--- src/rtl/wr_sched_pkg.sv ---
// -----------------------------------------------------------------------------
// wr_sched_pkg
// Shared definitions for the write-channel scheduler:
//   - wr_sched_state_e : transaction FSM states (IDLE, ISSUE, WAIT, COMMIT)
//   - MAX_REQ          : largest supported requester count
//   - IDX_W            : width of a requester index at MAX_REQ
//   - onehot_to_idx()  : one-hot vector to binary index
// -----------------------------------------------------------------------------
package wr_sched_pkg;

    localparam int MAX_REQ = 16;
    localparam int IDX_W   = 4;

    typedef enum logic [1:0] {
        IDLE   = 2'd0,
        ISSUE  = 2'd1,
        WAIT   = 2'd2,
        COMMIT = 2'd3
    } wr_sched_state_e;

    // OR of the indices of all set bits; exact for a one-hot or all-zero input.
    function automatic logic [IDX_W-1:0] onehot_to_idx(input logic [MAX_REQ-1:0] oh);
        logic [IDX_W-1:0] idx;
        idx = {IDX_W{1'b0}};
        for (int i = 0; i < MAX_REQ; i++) begin
            if (oh[i]) begin
                idx = idx | IDX_W'(i);
            end else begin
                idx = idx;
            end
        end
        return idx;
    endfunction

endpackage

--- src/rtl/wr_sched_rr_arb.sv ---
// -----------------------------------------------------------------------------
// wr_sched_rr_arb
// Combinational round-robin pick. Scans requesters starting at ptr_i and
// wrapping modulo NUM_REQ; the first requester found with req_i set wins.
// The pointer itself is owned by the parent.
// Ports:
//   req_i  [NUM_REQ-1:0]  request vector
//   ptr_i  [PTR_W-1:0]    first requester to consider (must be < NUM_REQ)
//   pick_o [NUM_REQ-1:0]  one-hot winner, all-zero when no request
// -----------------------------------------------------------------------------
module wr_sched_rr_arb #(
    parameter int NUM_REQ = 4,
    parameter int PTR_W   = 2
) (
    input  logic [NUM_REQ-1:0] req_i,
    input  logic [PTR_W-1:0]   ptr_i,
    output logic [NUM_REQ-1:0] pick_o
);

    // One extra bit so ptr + offset never overflows before the wrap.
    localparam int SUM_W = PTR_W + 1;

    logic [SUM_W-1:0] idx_s;
    logic             found_s;

    // Rotating priority scan starting at ptr_i.
    always_comb begin
        pick_o  = {NUM_REQ{1'b0}};
        found_s = 1'b0;
        idx_s   = {SUM_W{1'b0}};
        for (int i = 0; i < NUM_REQ; i++) begin
            idx_s = {1'b0, ptr_i} + SUM_W'(i);
            if (idx_s >= SUM_W'(NUM_REQ)) begin
                idx_s = idx_s - SUM_W'(NUM_REQ);
            end else begin
                idx_s = idx_s;
            end
            if (!found_s && req_i[idx_s[PTR_W-1:0]]) begin
                pick_o[idx_s[PTR_W-1:0]] = 1'b1;
                found_s                  = 1'b1;
            end else begin
                found_s = found_s;
            end
        end
    end

endmodule

--- src/rtl/wr_channel_sched.sv ---
// -----------------------------------------------------------------------------
// wr_channel_sched
// Shares one write channel (do_wr / wr_valid / ready) between NUM_REQ
// requesters. Each write runs IDLE -> ISSUE -> WAIT -> COMMIT; the valid bit
// of the winning requester is captured at grant time and is the value
// presented on wr_valid for the whole transaction.
//
// Optional feature macro: WR_SCHED_TIMEOUT_EN
//   Defined   : a wait counter aborts a transaction after TIMEOUT_CYC cycles
//               in WAIT, pulsing timeout and advancing the RR pointer.
//   Undefined : no counter, timeout tied low, WAIT is unbounded.
//
// Ports:
//   clk        in   rising-edge clock
//   rst        in   asynchronous active-high reset
//   req        in   [NUM_REQ] level request per requester
//   req_valid  in   [NUM_REQ] valid bit each requester wants written
//   grant      out  [NUM_REQ] one-hot owner of the current transaction
//   done       out  [NUM_REQ] one-cycle pulse to the owner on commit
//   do_wr      out  write strobe to target (ISSUE and COMMIT)
//   wr_valid   out  write valid bit to target
//   ready      in   target ready
//   busy       out  transaction in flight
//   timeout    out  one-cycle abort pulse (feature macro only)
// -----------------------------------------------------------------------------
module wr_channel_sched
    import wr_sched_pkg::*;
#(
    parameter int NUM_REQ     = 4,
    parameter int TIMEOUT_CYC = 64
) (
    input  logic               clk,
    input  logic               rst,
    input  logic [NUM_REQ-1:0] req,
    input  logic [NUM_REQ-1:0] req_valid,
    output logic [NUM_REQ-1:0] grant,
    output logic [NUM_REQ-1:0] done,
    output logic               do_wr,
    output logic               wr_valid,
    input  logic               ready,
    output logic               busy,
    output logic               timeout
);

    localparam int PTR_W = $clog2(NUM_REQ);

    wr_sched_state_e    state_q;
    logic [NUM_REQ-1:0] grant_q;
    logic               was_valid_q;
    logic [PTR_W-1:0]   ptr_q;
    logic               do_wr_q;
    logic               wr_valid_q;
    logic               busy_q;

    logic [NUM_REQ-1:0] pick_s;
    logic               pick_valid_s;
    logic [PTR_W-1:0]   owner_s;
    logic [PTR_W-1:0]   ptr_d;
    logic [NUM_REQ-1:0] done_s;

`ifdef WR_SCHED_TIMEOUT_EN
    localparam int CNT_W = $clog2(TIMEOUT_CYC + 1);

    logic [CNT_W-1:0]   wait_cnt_q;
    logic               timeout_q;
`endif

    wr_sched_rr_arb #(
        .NUM_REQ (NUM_REQ),
        .PTR_W   (PTR_W)
    ) u_arb (
        .req_i   (req),
        .ptr_i   (ptr_q),
        .pick_o  (pick_s)
    );

    // The winner's valid bit is the value committed for this transaction.
    assign pick_valid_s = |(req_valid & pick_s);

    // Binary index of the current owner; grant_q is one-hot or zero.
    assign owner_s = PTR_W'(onehot_to_idx(MAX_REQ'(grant_q)));

    // Pointer moves to the requester after the owner, wrapping at NUM_REQ.
    always_comb begin
        if (owner_s == PTR_W'(NUM_REQ - 1)) begin
            ptr_d = {PTR_W{1'b0}};
        end else begin
            ptr_d = owner_s + PTR_W'(1);
        end
    end

    // done must line up with the COMMIT cycle in which ready is seen, so it is
    // decoded from the registered state and grant rather than delayed a cycle.
    always_comb begin
        if ((state_q == COMMIT) && ready) begin
            done_s = grant_q;
        end else begin
            done_s = {NUM_REQ{1'b0}};
        end
    end

    // Transaction FSM with registered channel outputs.
    always_ff @(posedge clk or posedge rst) begin
        if (rst) begin
            state_q     <= IDLE;
            grant_q     <= {NUM_REQ{1'b0}};
            was_valid_q <= 1'b0;
            ptr_q       <= {PTR_W{1'b0}};
            do_wr_q     <= 1'b0;
            wr_valid_q  <= 1'b0;
            busy_q      <= 1'b0;
`ifdef WR_SCHED_TIMEOUT_EN
            wait_cnt_q  <= {CNT_W{1'b0}};
            timeout_q   <= 1'b0;
`endif
        end else begin
`ifdef WR_SCHED_TIMEOUT_EN
            timeout_q <= 1'b0;
`endif
            case (state_q)
                IDLE: begin
                    if (|req) begin
                        state_q     <= ISSUE;
                        grant_q     <= pick_s;
                        was_valid_q <= pick_valid_s;
                        do_wr_q     <= 1'b1;
                        wr_valid_q  <= pick_valid_s;
                        busy_q      <= 1'b1;
                    end else begin
                        state_q     <= IDLE;
                        grant_q     <= {NUM_REQ{1'b0}};
                        do_wr_q     <= 1'b0;
                        wr_valid_q  <= 1'b0;
                        busy_q      <= 1'b0;
                    end
                end
                ISSUE: begin
                    // Single-cycle strobe; ready is not sampled here.
                    state_q    <= WAIT;
                    do_wr_q    <= 1'b0;
                    wr_valid_q <= was_valid_q;
`ifdef WR_SCHED_TIMEOUT_EN
                    wait_cnt_q <= {CNT_W{1'b0}};
`endif
                end
                WAIT: begin
                    if (ready) begin
                        state_q <= COMMIT;
                        do_wr_q <= 1'b1;
                    end
`ifdef WR_SCHED_TIMEOUT_EN
                    else if (wait_cnt_q == CNT_W'(TIMEOUT_CYC - 1)) begin
                        // Last permitted WAIT cycle without ready: abort.
                        state_q    <= IDLE;
                        grant_q    <= {NUM_REQ{1'b0}};
                        ptr_q      <= ptr_d;
                        do_wr_q    <= 1'b0;
                        wr_valid_q <= 1'b0;
                        busy_q     <= 1'b0;
                        timeout_q  <= 1'b1;
                    end else begin
                        wait_cnt_q <= wait_cnt_q + CNT_W'(1);
                        do_wr_q    <= 1'b0;
                    end
`else
                    else begin
                        do_wr_q <= 1'b0;
                    end
`endif
                end
                COMMIT: begin
                    if (ready) begin
                        state_q    <= IDLE;
                        grant_q    <= {NUM_REQ{1'b0}};
                        ptr_q      <= ptr_d;
                        do_wr_q    <= 1'b0;
                        wr_valid_q <= 1'b0;
                        busy_q     <= 1'b0;
                    end else begin
                        // Target withdrew ready: retry the commit from WAIT.
                        state_q <= WAIT;
                        do_wr_q <= 1'b0;
`ifdef WR_SCHED_TIMEOUT_EN
                        wait_cnt_q <= {CNT_W{1'b0}};
`endif
                    end
                end
                default: begin
                    state_q    <= IDLE;
                    grant_q    <= {NUM_REQ{1'b0}};
                    do_wr_q    <= 1'b0;
                    wr_valid_q <= 1'b0;
                    busy_q     <= 1'b0;
                end
            endcase
        end
    end

    assign grant    = grant_q;
    assign done     = done_s;
    assign do_wr    = do_wr_q;
    assign wr_valid = wr_valid_q;
    assign busy     = busy_q;

`ifdef WR_SCHED_TIMEOUT_EN
    assign timeout  = timeout_q;
`else
    assign timeout  = 1'b0;
`endif

endmodule
--- config.mk ---
export PLATFORM = ihp-sg13g2
export DESIGN_NAME = wr_channel_sched
export DESIGN_NICKNAME = d
export VERILOG_FILES = /design/src/rtl/wr_sched_pkg.sv /design/src/rtl/wr_sched_rr_arb.sv /design/src/rtl/wr_channel_sched.sv
export SDC_FILE = /design/constraint.sdc
export NUM_CORES = 1
export LEC_CHECK = 0
export ABC_AREA = 1
export BUFFER_PORTS_ARGS = -buffer_cell sg13g2_buf_2
export CAP_MARGIN = 40
export CORE_ASPECT_RATIO = 1.2
export CORE_MARGIN = 25
export CORE_UTILIZATION = 30
export CTS_BUF_LIST = sg13g2_buf_16
export DETAILED_ROUTE_END_ITERATION = 8
export GPL_TIMING_DRIVEN = 0
export PLACE_DENSITY_LB_ADDON = 0.08
export SKIP_CTS_REPAIR_TIMING = 1
export SYNTH_ARGS = -nofsm -noshare
export SYNTH_HDL_FRONTEND = slang
export SYNTH_SLANG_ARGS = --single-unit
--- constraint.sdc ---
create_clock -name clk -period 2.3 [get_ports clk]
set_clock_uncertainty 0.2 [all_clocks]
set_input_delay 0.345 -clock clk [delete_from_list [all_inputs] [get_ports clk]]
set_output_delay 0.345 -clock clk [all_outputs]
set_load 0.01 [all_outputs]
--- ihp-sg13g2_excerpts/config.mk ---
# From ihp-sg13g2/config.mk (excerpt)
# A value set with ?= is a default, which the design's own settings replace.
export DONT_USE_CELLS += \
sg13g2_lgcp_1 \
sg13g2_sighold \
sg13g2_slgcp_1 \
sg13g2_dfrbp_2
export IO_PLACER_V ?= Metal2
export IO_PLACER_H ?= Metal3
export CORE_MARGIN ?= 17.5
export PLACE_DENSITY ?= 0.65
export MIN_ROUTING_LAYER    ?= Metal2
export MAX_ROUTING_LAYER    ?= Metal5
--- ihp-sg13g2_excerpts/tech.lef ---
# From ihp-sg13g2/lef/sg13g2_tech.lef (excerpt)
LAYER Metal1
  TYPE ROUTING ;
  DIRECTION HORIZONTAL ;
  PITCH 0.42 ;
  WIDTH 0.16 ;
END Metal1
LAYER Metal2
  TYPE ROUTING ;
  DIRECTION VERTICAL ;
  PITCH 0.48 ;
  WIDTH 0.20 ;
END Metal2
LAYER Metal3
  TYPE ROUTING ;
  DIRECTION HORIZONTAL ;
  PITCH 0.42 ;
  WIDTH 0.20 ;
END Metal3
LAYER Metal4
  TYPE ROUTING ;
  DIRECTION VERTICAL ;
  PITCH 0.48 ;
  WIDTH 0.20 ;
END Metal4
LAYER Metal5
  TYPE ROUTING ;
  DIRECTION HORIZONTAL ;
  PITCH 0.42 ;
  WIDTH 0.20 ;
END Metal5
# From ihp-sg13g2/lef/sg13g2_stdcell.lef (excerpt)
SITE CoreSite
  CLASS CORE ;
  SIZE 0.48 BY 3.78 ;
END CoreSite
--- ihp-sg13g2_excerpts/setRC.tcl ---
# From ihp-sg13g2/setRC.tcl (excerpt)
# Resistance in kohm and capacitance in pF, per um of wire. Final timing uses extracted values instead.
set_layer_rc -layer Metal2 -resistance 2.53519E-03 -capacitance 1.69121E-04
set_layer_rc -layer Metal3 -resistance 1.54329E-03 -capacitance 1.82832E-04
set_layer_rc -layer Metal4 -resistance 6.31424E-04 -capacitance 1.66454E-04
set_layer_rc -layer Metal5 -resistance 6.84051E-04 -capacitance 8.57431E-05
set_wire_rc -signal -resistance 2.07259E-03 -capacitance 1.73072E-04
set_wire_rc -clock -resistance 2.48603E-03 -capacitance 1.44812E-04
--- ihp-sg13g2_excerpts/cells.lib ---
/* An excerpt, not the whole library; the values are those that the flow read. Cells: for some kinds
   of gate, the type with the most instances after synthesis of the first run. Some cells of the
   worst setup path after synthesis of the first run are included. Delay tables are given for some
   arcs of that path, cut to the rows and columns near its slews and loads. Other cells, attributes
   and tables are omitted. */
/* ihp-sg13g2/lib/sg13g2_stdcell_typ_1p20V_25C.lib */
library (sg13g2_stdcell_typ_1p20V_25C) {
  delay_model : table_lookup;
  capacitive_load_unit (1,pf);
  leakage_power_unit : "1pW";
  time_unit : "1ns";
  voltage_unit : "1V";
  nom_temperature : 25;
  nom_voltage : 1.2;
  operating_conditions (sg13g2_stdcell_typ_1p20V_25C) {
    process : 1;
    temperature : 25;
    voltage : 1.2;
  }
  lu_table_template (TIMING_DELAY_7x7ds1) {
    variable_1 : input_net_transition;
    variable_2 : total_output_net_capacitance;
  }
  cell (sg13g2_dfrbpq_1) {
    area : 48.9888;
    cell_leakage_power : 510.516;
    pin (Q) {
      direction : "output";
      function : "IQ";
      max_capacitance : 0.3;
    }
    pin (CLK) {
      direction : "input";
      capacitance : 0.00276968;
    }
    pin (D) {
      direction : "input";
      capacitance : 0.00141962;
    }
    pin (RESET_B) {
      direction : "input";
      capacitance : 0.00508666;
    }
    ff (IQ,IQN) {
      clear : "RESET_B'";
      clocked_on : "CLK";
      next_state : "D";
    }
  }
  cell (sg13g2_nand2_1) {
    area : 7.2576;
    cell_leakage_power : 81.2456;
    pin (Y) {
      direction : "output";
      function : "!(A*B)";
      max_capacitance : 0.3;
      timing () {
        related_pin : "A";
        timing_sense : negative_unate;
        timing_type : combinational;
        cell_rise (TIMING_DELAY_7x7ds1) {
          index_1 ("0.0186, 0.0966");
          index_2 ("0.001, 0.0234");
          values ( \
            "0.022718, 0.0868603", \
            "0.0437056, 0.129513" \
          );
        }
      }
      timing () {
        related_pin : "B";
        timing_sense : negative_unate;
        timing_type : combinational;
        cell_rise (TIMING_DELAY_7x7ds1) {
          index_1 ("0.0186, 0.0966, 0.174");
          index_2 ("0.001, 0.0234");
          values ( \
            "0.0264791, 0.090237", \
            "0.0522366, 0.133473", \
            "0.0659379, 0.1681" \
          );
        }
      }
    }
    pin (A) {
      direction : "input";
      capacitance : 0.00288593;
    }
    pin (B) {
      direction : "input";
      capacitance : 0.00297812;
    }
  }
  cell (sg13g2_nand2_2) {
    area : 10.8864;
    pin (Y) {
      direction : "output";
      function : "!(A*B)";
      max_capacitance : 0.6;
      timing () {
        related_pin : "B";
        timing_sense : negative_unate;
        timing_type : combinational;
        cell_rise (TIMING_DELAY_7x7ds1) {
          index_1 ("0.0186, 0.0966");
          index_2 ("0.001, 0.0468, 0.078");
          values ( \
            "0.0246127, 0.0903247, 0.133784", \
            "0.0487727, 0.133504, 0.17829" \
          );
        }
      }
    }
    pin (A) {
      direction : "input";
      capacitance : 0.00559162;
    }
    pin (B) {
      direction : "input";
      capacitance : 0.00571313;
    }
  }
  cell (sg13g2_nand3_1) {
    area : 9.072;
    pin (Y) {
      direction : "output";
      function : "!(A*B*C)";
      max_capacitance : 0.3;
      timing () {
        related_pin : "A";
        timing_sense : negative_unate;
        timing_type : combinational;
        cell_fall (TIMING_DELAY_7x7ds1) {
          index_1 ("0.0966, 0.174");
          index_2 ("0.001, 0.0234");
          values ( \
            "0.0694206, 0.217081", \
            "0.0856332, 0.252329" \
          );
        }
      }
      timing () {
        related_pin : "C";
        timing_sense : negative_unate;
        timing_type : combinational;
        cell_rise (TIMING_DELAY_7x7ds1) {
          index_1 ("0.0186, 0.0966");
          index_2 ("0.001, 0.0234");
          values ( \
            "0.0313866, 0.0958941", \
            "0.0617536, 0.139592" \
          );
        }
      }
    }
    pin (A) {
      direction : "input";
      capacitance : 0.00287977;
    }
    pin (B) {
      direction : "input";
      capacitance : 0.00300949;
    }
    pin (C) {
      direction : "input";
      capacitance : 0.00297917;
    }
  }
  cell (sg13g2_nor2_1) {
    area : 7.2576;
    cell_leakage_power : 82.9235;
    pin (Y) {
      direction : "output";
      function : "!(A+B)";
      max_capacitance : 0.3;
    }
    pin (A) {
      direction : "input";
      capacitance : 0.00304068;
    }
    pin (B) {
      direction : "input";
      capacitance : 0.00291906;
    }
  }
  cell (sg13g2_nor2_2) {
    area : 10.8864;
    pin (Y) {
      direction : "output";
      function : "!(A+B)";
      max_capacitance : 0.3;
      timing () {
        related_pin : "B";
        timing_sense : negative_unate;
        timing_type : combinational;
        cell_rise (TIMING_DELAY_7x7ds1) {
          index_1 ("0.0186, 0.0966");
          index_2 ("0.001, 0.0234");
          values ( \
            "0.0310609, 0.0993172", \
            "0.0515849, 0.133242" \
          );
        }
      }
    }
    pin (A) {
      direction : "input";
      capacitance : 0.00580332;
    }
    pin (B) {
      direction : "input";
      capacitance : 0.00560432;
    }
  }
}
; The excerpt's cells in the synthesized netlist of the first run
[synth_cell_usage]
columns = cell_type, count, total_area_um2
row1 = nand2_1, 27, 196.0
row2 = nand3_1, 18, 163.3
row3 = nor2_1, 15, 108.9
row4 = dfrbpq_1, 12, 587.9
row5 = nand2_2, 11, 119.8
row6 = nor2_2, 3, 32.7
row7 = other types (14), 43, 401.0
row8 = all cells, 129, 1609.4

; Slew, load and delay along the worst setup path after synthesis of the first run
; Ideal clock, no wire load.
[synth_launch]
path_type = input port to flip-flop
port_arrival_ns = 0.3450
[synth_arcs]
columns = cell_type, arc, edges, input_transition_ns, load_cap_pF, cell_delay_ns, out_arrival_ns
row1 = nand2_1, A->Y, fall->rise, 0.0000, 0.0060, 0.0308, 0.3758
row2 = nand2_2, B->Y, rise->fall, 0.0389, 0.0057, 0.0503, 0.4261
row3 = nand2_1, B->Y, fall->rise, 0.0312, 0.0060, 0.0454, 0.4714
row4 = nand2_2, B->Y, rise->fall, 0.0397, 0.0110, 0.0624, 0.5339
row5 = nor2_2, B->Y, fall->rise, 0.0462, 0.0233, 0.1111, 0.6450
row6 = nand3_1, A->Y, rise->fall, 0.1151, 0.0029, 0.0859, 0.7309
row7 = nand3_1, C->Y, fall->rise, 0.0652, 0.0086, 0.0742, 0.8051
row8 = nand2_2, A->Y, rise->fall, 0.0624, 0.0055, 0.0505, 0.8555
row9 = nand2_2, B->Y, fall->rise, 0.0370, 0.0058, 0.0376, 0.8931
row10 = nor2_2, A->Y, rise->fall, 0.0286, 0.0087, 0.0369, 0.9300
row11 = nor2b_2, A->Y, fall->rise, 0.0263, 0.0058, 0.0473, 0.9772
row12 = nor2b_2, A->Y, rise->fall, 0.0436, 0.0055, 0.0326, 1.0098
row13 = nor2b_2, A->Y, fall->rise, 0.0270, 0.0014, 0.0342, 1.0440
[synth_path_end]
arrival_ns = 1.0440
required_time_ns = 1.9824
path_slack_ns = 0.9383

==> qor.csv, run 1 <==
metric,value,unit
status,completed,
grt_util_all_layers,3.23,%
floorplan.rows,20,
min_period,1690,ps
fp.dieArea,15200,µm²
endpoint_kind,flip-flop,
nNetsFinal,169,
insertion_delay,120,ps
nWellTaps,0,
final_common_cell,nand2_1,
synth_area,1610,µm²
htree_levels,1,
wl,3.46,mm
syn-instance-count,129,
fmax,593,MHz
ff2ff_setup_slack,610,ps
min_path_type,flip-flop to flip-flop,
cts-root-buf,buf_16,
ys_types,20,
syn_area_per_cell,12.5,µm²
worstReg2RegEnd,wr_valid,
setup_ws,615,ps
drc,0,
tightestPinTransition,277,ps
rsz0062_at_grt,false,
drv_fanout,0,
power.density,649,nW/µm²
cts_inserted_buffers,3,
coreArea,5010,µm²
cp-startpoint,ptr_q[0],
dr.pass1.iters,4,
worstSetupStartpointType,flip-flop,
critPathKind,flip-flop to flip-flop,
peakVddDrop,0.00538,V
cts_tree,done,
post-route-period-util,73.3,%
maxSlewViolCount,0,
syn_to_final_growth,21.6,%
worstPathArrival,1490,ps
drive_gt1_share,28.8,%
wl_per_cell,22.2,µm
synth-seq-cells,12,
antenna_found_initial,0,
crit_required,2110,ps
portBuffers,21,
finalSetupViolCount,0,
drt-initial-drc-count,46,
initial_core_util,32.1,%
grt_start_max_net_pins,9,
yosysSeqAreaShare,36.5,%
fp.dieW,117,µm
timing.slew.headroom,88.9,%
fill_cells,341,
place_hpwl,2.93,mm
maxCapViolCount,0,
n_antenna_cell,0,
leakage,199,nW
finalHoldViolations,0,
grt_overflow_total,0,
reg2reg_from,ptr_q[0],
path_max_fanout,8,
clk_path_buf_depth,2,
clk_pin_slew_worst_paths,20,ps
syn_nets,140,
p_total,1.27,mW
instances_no_fill,156,
via_per_inst,5.57,
cts.sinks,12,
stdcell_area,1960,µm²
gp_congestion,0.481,
grt_pass1_wl,5.43,mm
die_y,130,µm
ant_nets,0,
vias,869,
placed_area,1820,µm²
ys_warn_count,1,
critPathCapture,wr_valid,
grt_pass1_vias,876,
ios,23,
most-common-layout-cells,"nand2_1 (27), buf_2 (21), nand3_1 (18)",
post-place-cells,153,
fin_setup_tns,0,ps
reg2reg_depth,15,
pre_cts_ws,628,ps
==> per-stage QoR <==
stage | hold slack (ps) | utilization [%]
floorplan | 69.6 | -
global placement | 84.3 | 35.9
detailed placement | 96.3 | 36.4
CTS | 104 | 39.1
global route | 123 | 39.1
finish | 100 | 39.1
==> worst min-delay path by stage <==
stage	end	from	cells past startpoint
after floorplan	was_valid_q	was_valid_q	2
after global placement	was_valid_q	was_valid_q	2
after detailed placement	was_valid_q	was_valid_q	2
after CTS	was_valid_q	was_valid_q	2
after global routing	was_valid_q	was_valid_q	2
final	was_valid_q	was_valid_q	2
==> power breakdown <==
group / total, mW / internal [mW] / switching [mW]
logic: 0.567 / 0.228 / 0.338
registers: 0.453 / 0.410 / 0.0430
clock network: 0.250 / 0.190 / 0.0606
total: 1.27 / 0.828 / 0.442
==> area by class of cell <==
| type | instances | area [µm²] | share of cell area (%) |
|---|---|---|---|
| Inverter | 14 | 92.5 | 4.73 |
| Clock buffer | 3 | 136 | 6.95 |
| Tie cell | 1 | 7.26 | 0.371 |
| Timing Repair Buffer | 24 | 212 | 10.8 |
| Sequential cell | 12 | 588 | 30.0 |
| Multi-Input combinational cell | 100 | 869 | 44.4 |
| Buffer | 2 | 52.6 | 2.69 |
==> cell usage after synthesis (all sizes together) <==
library cell | instances | area share, %
nand2 | 38 | 20
o21ai | 10 | 5.6
inv | 14 | 5.7
and2 | 1 | 0.56
nor2 | 18 | 8.8
dfrbpq | 12 | 37
nor3 | 2 | 1.1
nand2b | 1 | 0.56
nor2b | 9 | 5.7
nor4 | 1 | 0.68
tielo | 1 | 0.45
nand3 | 18 | 10
a21oi | 2 | 1.1
buf | 2 | 3.3
==> registers in the layout, indices dropped and copies added, names as in the netlist <==
name and flops:
busy 1, do_wr 1, grant 4, ptr_q 2, state_q 2, was_valid_q 1
wr_valid 1
==> cell families after synthesis <==
family | count (synthesis) | share of synthesized area, %
other cells | 1 | 0.451
simple gates | 88 | 47.2
buf+inv | 16 | 9.02
compound gates | 12 | 6.76
flops | 12 | 36.5
==> worst max-delay path, stage by stage, from the launching register on <==
cell and delay, ps:
dfrbpq_1 220, buf_16 100, buf_1 160, nand3_1 150, nand2_1 70, nor2_1 40, nand2_2 50, nor2_1 40
nor2b_1 60, nand3_1 140, nand2_2 60, nand2_2 60, nor2_2 90, nor2b_2 40, nor2b_2 50, nor2b_2 30
==> layer usage <==
layer   track usage [%]  routed length [µm]  up-vias
Metal3             5.23                1530       14
Metal4                0                  33        0
Metal2             7.98                1900      378
Metal5                0                   0        -
Metal1                -                   -      477
Power figures use the tool's default switching activity.
==> inputs of run 2 (changes only) <==
ABC_AREA = 0   (was 1)
CORE_ASPECT_RATIO = not set   (was 1.2)
clock period = 1.6 ns   (was 2.3 ns; I/O delays follow)
==> qor.csv, run 2 <==
metric,value,unit,change
status,completed,,unchanged
drc,0,,unchanged
leakage,145,nW,was 199 nW
finalHoldViolations,0,,unchanged
min_to,busy,,was was_valid_q
rsz0062_at_grt,false,,unchanged
multi_input_area,566,µm²,was 869 µm²
yosys.cell_count.top_type,dfrbpq_1,,was nand2_1
min_period,1300,ps,was 1690 ps
stdcell_area,1570,µm²,was 1960 µm²
ys_types,23,,was 20
min_from,busy,,was was_valid_q
maxCapViolCount,0,,unchanged
grt_pass1_vias,686,,was 876
synth-seq-cells,12,,unchanged
drv_fanout,0,,unchanged
power.density,891,nW/µm²,was 649 nW/µm²
syn_nets,91,,was 140
grt_start_max_net_pins,9,,unchanged
ff2ff_setup_slack,300,ps,was 610 ps
worstReg2RegEnd,wr_valid,,unchanged
largest_register_ffs,4,,unchanged
coreArea,3800,µm²,was 5010 µm²
synth.area.top_cells,"dfrbpq_1 (49%), o21ai_1 (7.5%), and2_1 (4.5%), nand3_1 (4.5%), nand2b_1 (3.7%)",,"was dfrbpq_1 (37%), nand2_1 (12%), nand3_1 (10%), nand2_2 (7.4%), nor2_1 (6.8%)"
worstSetupStartpointType,flip-flop,,unchanged
endpoint_kind,flip-flop,,unchanged
holdPathStages,2,,unchanged
maxSlewViolCount,0,,unchanged
path_max_fanout,8,,unchanged
n_antenna_cell,0,,unchanged
initial_core_util,31.9,%,was 32.1%
syn-instance-count,80,,was 129
place_hpwl,2.23,mm,was 2.93 mm
regArea,588,µm²,unchanged
placed_area,1440,µm²,was 1820 µm²
fin_setup_tns,0,ps,unchanged
syn_to_final_growth,29.9,%,was 21.6%
cts_tree,done,,unchanged
cts.sinks,12,,unchanged
fp.dieArea,12900,µm²,"was 15,200 µm²"
final_common_cell,buf_2,,was nand2_1
synth_top_area_share,48.5,%,was 36.5%
yosys-top-cells-count,"dfrbpq_1 (12), o21ai_1 (10), and2_1 (6), nand3_1 (6)",,"was nand2_1 (27), nand3_1 (18), nor2_1 (15)"
fp.dieW,114,µm,was 117 µm
yosysTopAreaCell,dfrbpq_1,,unchanged
fmax,772,MHz,was 593 MHz
grt_pass1_wl,4.38,mm,was 5.43 mm
gp_congestion,0.507,,was 0.481
most-common-layout-cells,"buf_2 (22), dfrbpq_1 (12), o21ai_1 (10)",,"was nand2_1 (27), buf_2 (21), nand3_1 (18)"
dr.pass1.iters,4,,unchanged
cts-root-buf,buf_16,,unchanged
ys_warn_count,1,,unchanged
drive_gt1_share,22.9,%,was 28.8%
cts_inserted_buffers,3,,unchanged
critPathKind,flip-flop to flip-flop,,unchanged
ios,23,,unchanged
nWellTaps,0,,unchanged
finalSetupViolCount,0,,unchanged
holdWs,91.8,ps,was 100 ps
timing.slew.headroom,90.8,%,was 88.9%
htree_levels,1,,unchanged
via_per_inst,5.76,,was 5.57
vias,628,,was 869
reg2reg_from,ptr_q[1],,was ptr_q[0]
wl_per_cell,25.5,µm,was 22.2 µm
tightestPinTransition,230,ps,was 277 ps
yosysSeqAreaShare,48.5,%,was 36.5%
fill_cells,260,,was 341
antenna_found_initial,0,,unchanged
synth_area,1210,µm²,was 1610 µm²
insertion_delay,120,ps,about the same
peakVddDrop,0.00347,V,was 0.00538 V
min_path_type,flip-flop to flip-flop,,unchanged
worstPathArrival,1070,ps,was 1490 ps
syn_area_per_cell,15.2,µm²,was 12.5 µm²
post-route-period-util,81.0,%,was 73.3%
drt-initial-drc-count,64,,was 46
die_y,114,µm,was 130 µm
floorplan.rows,16,,was 20
nNetsFinal,122,,was 169
crit_required,1380,ps,was 2110 ps
portBuffers,21,,unchanged
clk_path_buf_depth,2,,unchanged
wl,2.78,mm,was 3.46 mm
synth_ff_type,dfrbpq_1,,unchanged
ant_nets,0,,unchanged
grt_util_all_layers,3.20,%,was 3.23%
reg2reg_depth,6,,was 15
clk_pin_slew_worst_paths,20,ps,about the same
grt_overflow_total,0,,unchanged
==> run 2: cell count changes in the layout (fill, tap and decap cells not counted), sizes merged, moves of 2 or more <==
cell    delta
buf        +3
or2        +3
and2       +5
nand3     -12
nor3       +3
nor2b      -7
nor2      -14
a21o       +2
a221oi     +3
inv        -9
nand2b     +4
nand2     -34
==> run 2: cell type report <==
type | count | area share [%]
Buffer | 3 | 1.50
Sequential cell | 12 | 37.3
Timing Repair Buffer | 26 | 14.4
Clock buffer | 3 | 8.64
Tie cell | 1 | 0.461
Multi-Input combinational cell | 59 | 35.9
Inverter | 5 | 1.73
==> run 2: worst max-delay path, stage by stage, from the launching register on <==
cell and delay [ps]:
dfrbpq_1 180, buf_1 130, nand2b_1 110, a21oi_1 100
nor2_1 60, a221oi_1 230, a221oi_1 140
==> run 2: report_power, final <==
group	internal [mW]	switching [mW]	total [mW]
clock	0.273	0.0862	0.359
combinational	0.178	0.195	0.374
sequential	0.596	0.0748	0.671
==> run 2: cell families after synthesis <==
kind of cell,after synthesis,synth area share [%]
AOI/OAI and AO/OA,19,16.3
and+or+nand+nor,39,29.2
xor gates and xnor gates,1,1.20
DFF,12,48.5
buffers and inverters,8,4.19
other,1,0.599
==> run 2: through the flow <==
step | power (mW) | worst slack (ps) | cells | util, %
5_1_grt | 1.49 | 191 | 109 | 41.4
2_1_floorplan | 0.898 | 522 | 80 | -
6_report | 1.40 | 305 | 109 | 41.4
4_1_cts | 1.42 | 300 | 109 | 41.4
3_5_place_dp | 1.06 | 334 | 106 | 37.8
3_3_place_gp | 1.04 | 337 | 101 | 36.9
==> run 2: worst max-delay path by stage <==
stage / from / end
floorplan: req[2] / wr_valid
global placement: req[0] / wr_valid
detailed placement: ptr_q[1] / wr_valid
CTS: ptr_q[1] / wr_valid
global route: ptr_q[1] / wr_valid
finish: ptr_q[1] / wr_valid
==> run 2: layer usage <==
layer   GRT usage (%)  wire length [µm]  vias up  part of all wire, %
Metal5              0                 0        -                    0
Metal3           5.62              1470        0                   53
Metal2           7.36              1310      282                   47
Metal1              -                 -      346                    -
Metal4              0                 0        0                    0
